## config.mk

```make
export PLATFORM = ihp-sg13g2
export DESIGN_NAME = axis_udp_tx_builder
export DESIGN_NICKNAME = d
export VERILOG_FILES = /design/src/rtl/axis_udp_tx_builder.sv
export SDC_FILE = /design/constraint.sdc
export NUM_CORES = 1
export LEC_CHECK = 0
export ABC_CLOCK_PERIOD_IN_PS = 9400
export BUFFER_PORTS_ARGS = -buffer_cell sg13g2_buf_4
export CAP_MARGIN = 10
export CORE_MARGIN = 20
export CORE_UTILIZATION = 51
export CTS_CLUSTER_DIAMETER = 80
export DETAILED_ROUTE_END_ITERATION = 6
export GPL_TIMING_DRIVEN = 0
export PLACE_DENSITY = 0.72
export SYNTH_ARGS = -nofsm -noshare
export SYNTH_HDL_FRONTEND = slang
export SYNTH_SLANG_ARGS = --single-unit
export TNS_END_PERCENT = 10
```

## constraint.sdc

```tcl
create_clock -name axis_aclk -period 9.4 [get_ports axis_aclk]
set_clock_uncertainty 0.05 [all_clocks]
set_input_delay 0.47 -clock axis_aclk [delete_from_list [all_inputs] [get_ports axis_aclk]]
set_output_delay 0.47 -clock axis_aclk [all_outputs]
set_load 0.02 [all_outputs]
```

## src/rtl/axis_udp_tx_builder.sv

```systemverilog
// axis_udp_tx_builder: wraps a 64-bit AXIS UDP payload stream in an
// Ethernet II / IPv4 / UDP header (42 bytes) built from static config.
module axis_udp_tx_builder #(
  parameter int AXIS_DATA_WIDTH = 64
) (
  input  logic                         axis_aclk,
  input  logic                         axis_s_rst_n,
  input  logic                         en_i,
  input  logic [47:0]                  src_mac_i,
  input  logic [47:0]                  dst_mac_i,
  input  logic [31:0]                  src_ip_i,
  input  logic [31:0]                  dst_ip_i,
  input  logic [15:0]                  src_port_i,
  input  logic [15:0]                  dst_port_i,
  input  logic [15:0]                  payload_len_i,
  input  logic                         s_axis_tvalid,
  input  logic [AXIS_DATA_WIDTH-1:0]   s_axis_tdata,
  input  logic [AXIS_DATA_WIDTH/8-1:0] s_axis_tstrb,
  input  logic                         s_axis_tlast,
  output logic                         s_axis_tready,
  output logic                         m_axis_tvalid,
  output logic [AXIS_DATA_WIDTH-1:0]   m_axis_tdata,
  output logic [AXIS_DATA_WIDTH/8-1:0] m_axis_tstrb,
  output logic                         m_axis_tlast,
  input  logic                         m_axis_tready
);

  typedef enum logic [1:0] {IDLE, HDR, PAYLOAD, FLUSH} state_t;

  state_t      state, state_nxt;
  logic [2:0]  cnt, cnt_nxt;
  logic [15:0] carry, carry_nxt;
  logic [1:0]  flush_strb, flush_strb_nxt;
  logic        latch_cfg;
  logic        load_en;

  logic        m_tvalid_nxt;
  logic [63:0] m_tdata_nxt;
  logic [7:0]  m_tstrb_nxt;
  logic        m_tlast_nxt;

  logic [47:0] src_mac_q, dst_mac_q;
  logic [31:0] src_ip_q, dst_ip_q;
  logic [15:0] src_port_q, dst_port_q, len_q;

  logic [15:0] ip_len, udp_len, ip_csum;
  logic [19:0] csum_sum;
  logic [16:0] csum_f1;
  logic [15:0] csum_f2;

  // Map a big-endian 8-byte word (first byte in [63:56]) onto lanes 0..7.
  function automatic logic [63:0] net(input logic [63:0] be);
    logic [63:0] r;
    r = '0;
    for (int unsigned i = 0; i < 8; i++) begin
      r[8*i +: 8] = be[63-8*i -: 8];
    end
    return r;
  endfunction

  // Length fields and IPv4 header checksum from the latched configuration.
  always_comb begin
    ip_len   = len_q + 16'd28;
    udp_len  = len_q + 16'd8;
    // Constant words 0x4500 + 0x4000 + 0x4011 folded into one term.
    csum_sum = 20'h0C511 + 20'(ip_len)
             + 20'(src_ip_q[31:16]) + 20'(src_ip_q[15:0])
             + 20'(dst_ip_q[31:16]) + 20'(dst_ip_q[15:0]);
    csum_f1  = 17'(csum_sum[15:0]) + 17'(csum_sum[19:16]);
    csum_f2  = csum_f1[15:0] + 16'(csum_f1[16]);
    ip_csum  = ~csum_f2;
  end

  assign load_en = !m_axis_tvalid || m_axis_tready;

  // Next-state, output-register and handshake logic.
  always_comb begin
    state_nxt      = state;
    cnt_nxt        = cnt;
    carry_nxt      = carry;
    flush_strb_nxt = flush_strb;
    latch_cfg      = 1'b0;
    s_axis_tready  = 1'b0;
    m_tvalid_nxt   = m_axis_tvalid;
    m_tdata_nxt    = m_axis_tdata;
    m_tstrb_nxt    = m_axis_tstrb;
    m_tlast_nxt    = m_axis_tlast;
    if (load_en) begin
      m_tvalid_nxt = 1'b0;
      m_tdata_nxt  = '0;
      m_tstrb_nxt  = '0;
      m_tlast_nxt  = 1'b0;
    end
    unique case (state)
      IDLE: begin
        // Start waits for the previous frame's last beat to drain, leaving an
        // idle bus cycle. Beat 0 comes from the live inputs so it is valid
        // one cycle after start; cnt tracks the beat held in the output reg.
        if (en_i && s_axis_tvalid && !m_axis_tvalid) begin
          latch_cfg    = 1'b1;
          cnt_nxt      = '0;
          carry_nxt    = '0;
          state_nxt    = HDR;
          m_tvalid_nxt = 1'b1;
          m_tdata_nxt  = net({dst_mac_i, src_mac_i[47:32]});
          m_tstrb_nxt  = '1;
        end
      end
      HDR: begin
        if (load_en) begin
          cnt_nxt      = cnt + 3'd1;
          m_tvalid_nxt = 1'b1;
          m_tstrb_nxt  = '1;
          unique case (cnt)
            3'd0:    m_tdata_nxt = net({src_mac_q[31:0], 16'h0800, 8'h45, 8'h00});
            3'd1:    m_tdata_nxt = net({ip_len, 16'h0000, 16'h4000, 8'h40, 8'h11});
            3'd2:    m_tdata_nxt = net({ip_csum, src_ip_q, dst_ip_q[31:16]});
            default: m_tdata_nxt = net({dst_ip_q[15:0], src_port_q, dst_port_q, udp_len});
          endcase
          if (cnt == 3'd3) begin
            state_nxt = PAYLOAD;
            carry_nxt = '0;
          end
        end
      end
      PAYLOAD: begin
        s_axis_tready = load_en;
        if (load_en && s_axis_tvalid) begin
          m_tvalid_nxt = 1'b1;
          m_tdata_nxt  = {s_axis_tdata[47:0], carry};
          m_tstrb_nxt  = '1;
          carry_nxt    = s_axis_tdata[63:48];
          if (s_axis_tlast) begin
            if (s_axis_tstrb[6]) begin
              flush_strb_nxt = s_axis_tstrb[7:6];
              state_nxt      = FLUSH;
            end else begin
              m_tstrb_nxt = {s_axis_tstrb[5:0], 2'b11};
              m_tlast_nxt = 1'b1;
              state_nxt   = IDLE;
            end
          end
        end
      end
      FLUSH: begin
        if (load_en) begin
          m_tvalid_nxt = 1'b1;
          m_tdata_nxt  = {48'h0, carry};
          m_tstrb_nxt  = {6'h0, flush_strb};
          m_tlast_nxt  = 1'b1;
          state_nxt    = IDLE;
        end
      end
    endcase
  end

  // FSM state, beat counter, carry and registered master outputs.
  always_ff @(posedge axis_aclk or negedge axis_s_rst_n) begin
    if (!axis_s_rst_n) begin
      state         <= IDLE;
      cnt           <= '0;
      carry         <= '0;
      flush_strb    <= '0;
      m_axis_tvalid <= 1'b0;
      m_axis_tdata  <= '0;
      m_axis_tstrb  <= '0;
      m_axis_tlast  <= 1'b0;
    end else begin
      state         <= state_nxt;
      cnt           <= cnt_nxt;
      carry         <= carry_nxt;
      flush_strb    <= flush_strb_nxt;
      m_axis_tvalid <= m_tvalid_nxt;
      m_axis_tdata  <= m_tdata_nxt;
      m_axis_tstrb  <= m_tstrb_nxt;
      m_axis_tlast  <= m_tlast_nxt;
    end
  end

  // Configuration snapshot taken at frame start.
  always_ff @(posedge axis_aclk or negedge axis_s_rst_n) begin
    if (!axis_s_rst_n) begin
      src_mac_q  <= '0;
      dst_mac_q  <= '0;
      src_ip_q   <= '0;
      dst_ip_q   <= '0;
      src_port_q <= '0;
      dst_port_q <= '0;
      len_q      <= '0;
    end else if (latch_cfg) begin
      src_mac_q  <= src_mac_i;
      dst_mac_q  <= dst_mac_i;
      src_ip_q   <= src_ip_i;
      dst_ip_q   <= dst_ip_i;
      src_port_q <= src_port_i;
      dst_port_q <= dst_port_i;
      len_q      <= payload_len_i;
    end
  end

endmodule

```

==> summary.txt, run 1 <==
outcome - finished, final reports clean
tap cells - 0
largest net degree at the start of global routing - 9
GRT overflow - 0
DRC Markers - 0
antenna violations before repair - 0
overall die height - 281 um
Post-Synthesis Cells - 1893
Synth top area share - 40.0%
routed vias/inst - 6.73
Synth area leaders - dfrbpq_1 (40%), mux2_1 (9.8%), xnor2_1 (5.6%)
max-slew violation count - 0
Slowest-stage cell, CP - and4_1
slew margin rel. - 81.7%
vias - 16500
Die W - 281 um
syn avg cell area - 15.6 sq um
synth warn - 1
WS Path Type - reg2reg
Syn-to-layout area delta - 28.5%
vias in the first global route - 16100
Critical Path Start Type - flip-flop
row cnt - 62
Antenna Nets Post-Route - 0
MaxCap Viol Count - 0
Fillers - 2706
final period utilization - 43.5%
pins over their fanout limit - 0
area share of xor/xnor cells in the synthesized design - 7.62%
design area - 38000 sq um
cell taking the most area after synthesis - dfrbpq_1
CP required - 9.53 ns
clk slew on worst S/H paths - 0.03 ns
DR top layer - Metal5
first-pass GRT wire length - 128000 um
Num CTS Buffers - 42
Die Area - 78800 sq um
max incr delay on CP - 0.21 ns
Net Count, Synth - 2179
simple-gate share of the synthesized area - 16.0%
commonest cells in the netlist - dfrbpq_1 (241), buf_1 (183), o21ai_1 (170)
minimum clock period - 4.09 ns
nets@finish - 2722
dpl hpwl - 75100 um
final setup violation count - 0
Util after Layout - 67.4%
CTS tree - done
Tot GR Track Use - 14.5%
Unique masters post-synth - 33
post-cts resize count - 0
Routed Metal3 length - 40000 um
global placement routability congestion - 0.521
critical path endpoint category - flip-flop
count of hold-fix buffers inserted at cts - 0
CTS max path bufs - 3
most frequent cell after synthesis - dfrbpq_1
RSZ-0062 raised after global routing - false
mux cell area share after synthesis - 9.77%
Syn Std Cell Area - 29500 sq um
First-pass DRT Iterations - 7
initial DRC count - 1159
Worst Path Max Fanout - 8
placed cell count - 2392
register area share after synthesis - 40.0%
CP Data Arrival Time - 4.22 ns
Worst Max-Slew Pin Slew - 0.460 ns
#FFs+latches synth - 241
share of cells above drive strength 1 - 19.9%
placed instance area - 35800 sq um
ant diodes - 0
Root Buffer - buf_8
CTS Sinks - 241
CP Buf/Inv Count - 12
main combinational cell family by area after synthesis - compound AO/OA/AOI/OAI gates
endpoints failing hold - 0
Post-CTS Setup Inserts - 0
complex-gate fraction of the synthesized area - 18.3%
Clock Latency Late Sink - 0.31 ns
Layout Cells excl Fill - 2448
WL Metal2 - 42600 um
CTS H-tree depth - 3
Metal4 WL - 6380 um
ys flop type - dfrbpq_1
Post-Route WL - 89200 um
CP delay by family, top - buffers and inverters
f_max - 244 MHz
IO buf count - 360
Setup TNS Final - 0 ns
critical path's most frequent cell - buf_2
# IOs - 361
Avg WL per Cell - 36.4 um
Initial Utilization - 52.4%
Core ar. - 56400 sq um
Hold Path Class - reg2reg
[area by class of cell]
cell class,instances,area (sq um),area share (%)
Clock buffer,53,2160,5.70
Clock inverter,3,21.8,0.0574
Multi-Input combinational cell,1344,15300,40.2
Sequential cell,241,11800,31.1
Buffer,246,2140,5.63
Timing Repair Buffer,499,6230,16.4
Inverter,62,337,0.889
[stage by stage]
stage / setup WS (ns) / hold WS (ns)
after detailed placement: 5.44 / 0.233
after global routing: 5.10 / 0.251
final: 5.31 / 0.245
after global placement: 5.83 / 0.229
after CTS: 5.41 / 0.242
after floorplan: 6.34 / 0.213
[sequential cells by signal (all words and copies together), names as in the netlist]
register and flops:
m_axis_tdata 64, dst_ip_q 32, src_ip_q 32, src_mac_q 32, carry 16, dst_port_q 16, len_q 16, src_port_q 16
m_axis_tstrb 8, cnt 3, flush_strb 2, state 2, m_axis_tlast 1, m_axis_tvalid 1
[final timing paths]
path / startpoint / end / slack [ns] / cells after the start
worst max-delay path: len_q[6] / m_axis_tdata[10] / 5.31 / 28
worst min-delay path: flush_strb[0] / flush_strb[0] / 0.25 / 1
worst max register to register: len_q[6] / m_axis_tdata[10] / 5.31 / 28
worst min register to register: flush_strb[0] / flush_strb[0] / 0.25 / 1
max in group asynchronous: axis_s_rst_n / m_axis_tdata[24] / 7.67 / 6
min in group asynchronous: axis_s_rst_n / src_ip_q[0] / 0.71 / 3
[kinds of logic after synthesis]
logic type      after synthesis
compound gates              504
xor+xnor                    155
buf+inv                     308
flops                       241
mux                         159
simple gates                526
[layer usage]
metal   up-vias  global-route usage, %
Metal5        -                      0
Metal4       24                   1.35
Metal3      710                   23.1
Metal2     7754                   34.7
Metal1     7983                      -
[cells in the final DEF (no fill, tap or decap), types with 30 or more instances in the layout]
cell type / instances
mux2_1: 159
nor3_1: 44
nand3_1: 51
a21o_1: 32
or2_1: 30
xor2_1: 41
inv_1: 62
buf_16: 42
o21ai_1: 170
nand2_1: 118
nand2b_1: 32
a21oi_1: 83
and2_1: 80
buf_1: 322
a22oi_1: 128
xnor2_1: 114
buf_4: 377
nor2_1: 80
a221oi_1: 89
buf_2: 36
dfrbpq_1: 241
Power of run 1 is left out: the tool's default activity adds up to more than one toggle a clock period on the data nets, which glitch-free logic cannot reach.
==> run 2, diff against run 1 <==
--- a/config.mk
+++ b/config.mk
@@ -5,7 +5,7 @@
 export SDC_FILE = /design/constraint.sdc
 export NUM_CORES = 1
 export LEC_CHECK = 0
-export ABC_CLOCK_PERIOD_IN_PS = 9400
+export ABC_CLOCK_PERIOD_IN_PS = 3300
 export BUFFER_PORTS_ARGS = -buffer_cell sg13g2_buf_4
 export CAP_MARGIN = 10
 export CORE_MARGIN = 20
@@ -13,7 +13,7 @@
 export CTS_CLUSTER_DIAMETER = 80
 export DETAILED_ROUTE_END_ITERATION = 6
 export GPL_TIMING_DRIVEN = 0
-export PLACE_DENSITY = 0.72
+export PLACE_DENSITY = 0.75
 export SYNTH_ARGS = -nofsm -noshare
 export SYNTH_HDL_FRONTEND = slang
 export SYNTH_SLANG_ARGS = --single-unit
==> constraint.sdc (replaced) <==
create_clock -name axis_aclk -period 3.3 [get_ports axis_aclk]
set_clock_uncertainty 0.05 [all_clocks]
set_input_delay 0.165 -clock axis_aclk [delete_from_list [all_inputs] [get_ports axis_aclk]]
set_output_delay 0.165 -clock axis_aclk [all_outputs]
set_load 0.02 [all_outputs]
==> run 2 against run 1 <==
The flow now finishes with violations (setup timing); final cell count is 14% higher; die area stayed put; critical path depth is 6 lower; count of clock-buffer cells in the layout stayed put; non-clock buffer count is 336 higher; via count is 15% higher.
==> summary.txt, run 2 (synthesis results as in run 1) <==
FF+latch area - 11800 sq um (about the same)
critical path endpoint category - flip-flop (unchanged)
pins over their fanout limit - 0 (unchanged)
RR Startpoint - src_ip_q[17] (was len_q[6])
Clock Latency Late Sink - 0.32 ns (was 0.31 ns)
Initial Utilization - 52.4% (unchanged)
most common cell after layout, fill and taps aside - buf_1 (was buf_4)
row cnt - 62 (unchanged)
Fillers - 2218 (was 2706)
failing checks - setup timing
hold_sp - s_axis_tvalid (was flush_strb[0])
slew margin rel. - 81.7% (about the same)
global placement routability congestion - 0.557 (was 0.521)
Core ar. - 56400 sq um (unchanged)
area of the multi-input gates - 15500 sq um (was 15300 sq um)
setup ws final - -0.149 ns (was 5.31 ns)
outcome - complete, but fails checks (was finished, final reports clean)
vias - 18900 (was 16500)
Die Area - 78800 sq um (unchanged)
First-pass DRT Iterations - 7 (unchanged)
largest net degree at the start of global routing - 11 (was 9)
Post-Route WL - 101000 um (was 89200 um)
overall die height - 281 um (unchanged)
DRC Markers - 0 (unchanged)
MaxCap Viol Count - 0 (unchanged)
clk slew on worst S/H paths - 0.03 ns (about the same)
share of cells above drive strength 1 - 20.8% (was 19.9%)
Num CTS Buffers - 43 (was 42)
CTS max path bufs - 3 (unchanged)
CP required - 3.44 ns (was 9.53 ns)
max-slew violation count - 0 (unchanged)
Hold Path Class - in2reg (was reg2reg)
Worst Path Max Fanout - 6 (was 8)
routed vias/inst - 6.77 (was 6.73)
most frequent cells in the layout - buf_1 (414), buf_4 (371), dfrbpq_1 (231), dlygate4sd3_1 (208), o21ai_1 (170) (was buf_4 (377), buf_1 (322), dfrbpq_1 (241), o21ai_1 (170), mux2_1 (159))
initial DRC count - 1639 (was 1159)
CTS Sinks - 241 (unchanged)
CTS tree - done (unchanged)
dpl hpwl - 75400 um (was 75100 um)
WS Path Type - reg2reg (unchanged)
Critical Path Start Type - flip-flop (unchanged)
Syn-to-layout area delta - 45.5% (was 28.5%)
Die W - 281 um (unchanged)
Largest Register - m_axis_tdata (unchanged)
# IOs - 361 (unchanged)
RSZ-0062 raised after global routing - true (was false)
antenna violations before repair - 1 (was 0)
Antenna Nets Post-Route - 0 (unchanged)
final period utilization - 105% (was 43.5%)
first-pass GRT wire length - 141000 um (was 128000 um)
endpoints failing hold - 0 (unchanged)
ant diodes - 0 (unchanged)
Worst setup startpoint - src_ip_q[17] (was len_q[6])
Setup TNS Final - -1.30 ns (was 0 ns)
Tot GR Track Use - 15.9% (was 14.5%)
nets@finish - 3059 (was 2722)
minimum clock period - 3.45 ns (was 4.09 ns)
IO buf count - 360 (unchanged)
Largest register FFs - 64 (unchanged)
CP Data Arrival Time - 3.59 ns (was 4.22 ns)
tap cells - 0 (unchanged)
CTS H-tree depth - 3 (unchanged)
Root Buffer - buf_8 (unchanged)
GRT overflow - 0 (unchanged)
f_max - 290 MHz (was 244 MHz)
vias in the first global route - 17700 (was 16100)
Avg WL per Cell - 36.4 um (about the same)
Worst Max-Slew Pin Slew - 0.459 ns (was 0.460 ns)
final setup violation count - 15 (was 0)
-- run 2: changes by cell type in the layout (fill, tap and decap cells not counted), sizes merged --
cell / change
buf: +128
dlygate4sd3: +208
inv: +1
-- run 2: routing by layer --
| layer | GRT usage, % | wire length (um) | vias to the layer above |
|---|---|---|---|
| Metal1 | - | - | 8668 |
| Metal2 | 39.7 | 48800 | 8939 |
| Metal3 | 24.1 | 42600 | 1231 |
| Metal4 | 1.82 | 9650 | 30 |
| Metal5 | 0 | 213 | - |
-- run 2: timing repair --
action / CTS / global route
pin swaps: 58 / 90
endpoints found under the hold margin: 176 / 18
hold buffers: 183 / 25
setup endpoints to repair: 16 / 16
resized for setup: 67 / 64
setup buffers: 78 / 76
-- run 2: layout make-up --
type	count	area share, %
plain buffers	223	4.74
flip-flops and latches	241	27.5
clock inverters	4	0.0675
clock buffers	53	5.14
inverters	62	0.785
multi-input cells	1344	36.1
repair buffers	858	25.7
-- run 2: path summary, 6_finish.rpt --
path | slack, ns | depth (start not counted) | to
setup reg to reg | -0.15 | 22 | m_axis_tdata[8]
min in group asynchronous | 0.39 | 3 | m_axis_tdata[60]
max in group asynchronous | 2.06 | 5 | src_ip_q[10]
setup / recovery | -0.15 | 22 | m_axis_tdata[8]
hold / removal | 0.03 | 3 | m_axis_tvalid
hold reg to reg | 0.26 | 2 | carry[7]
-- run 2: through the flow --
step,worst slack [ns],hold WS [ns],area (sq um),util [%],cells
3_3_place_gp,-0.218,0.230,34800,61.7,2253
5_1_grt,-0.342,-0.00279,43000,76.3,2785
4_1_cts,-0.000429,0.000441,41900,74.3,2701
2_1_floorplan,0.237,0.211,29500,-,1893
3_5_place_dp,-0.619,0.243,35800,63.5,2390
6_report,-0.149,0.0312,43000,76.3,2785
-- run 2: critical path, stage by stage, from the launching register on --
cell      delay, ns
dfrbpq_1       0.18
buf_8          0.08
o21ai_1        0.16
nand2_2        0.16
xnor2_1        0.14
xnor2_1        0.18
xnor2_1        0.19
buf_1          0.12
a21oi_2        0.07
or4_1          0.24
buf_8          0.09
a221oi_1       0.21
or2_1          0.17
buf_8          0.09
a22oi_1        0.12
or2_2          0.19
a221oi_1       0.14
buf_2          0.14
o21ai_1        0.07
buf_4          0.11
nor4_2         0.20
xor2_1         0.16
o21ai_1        0.07
Power of run 2 is left out for the same reason.
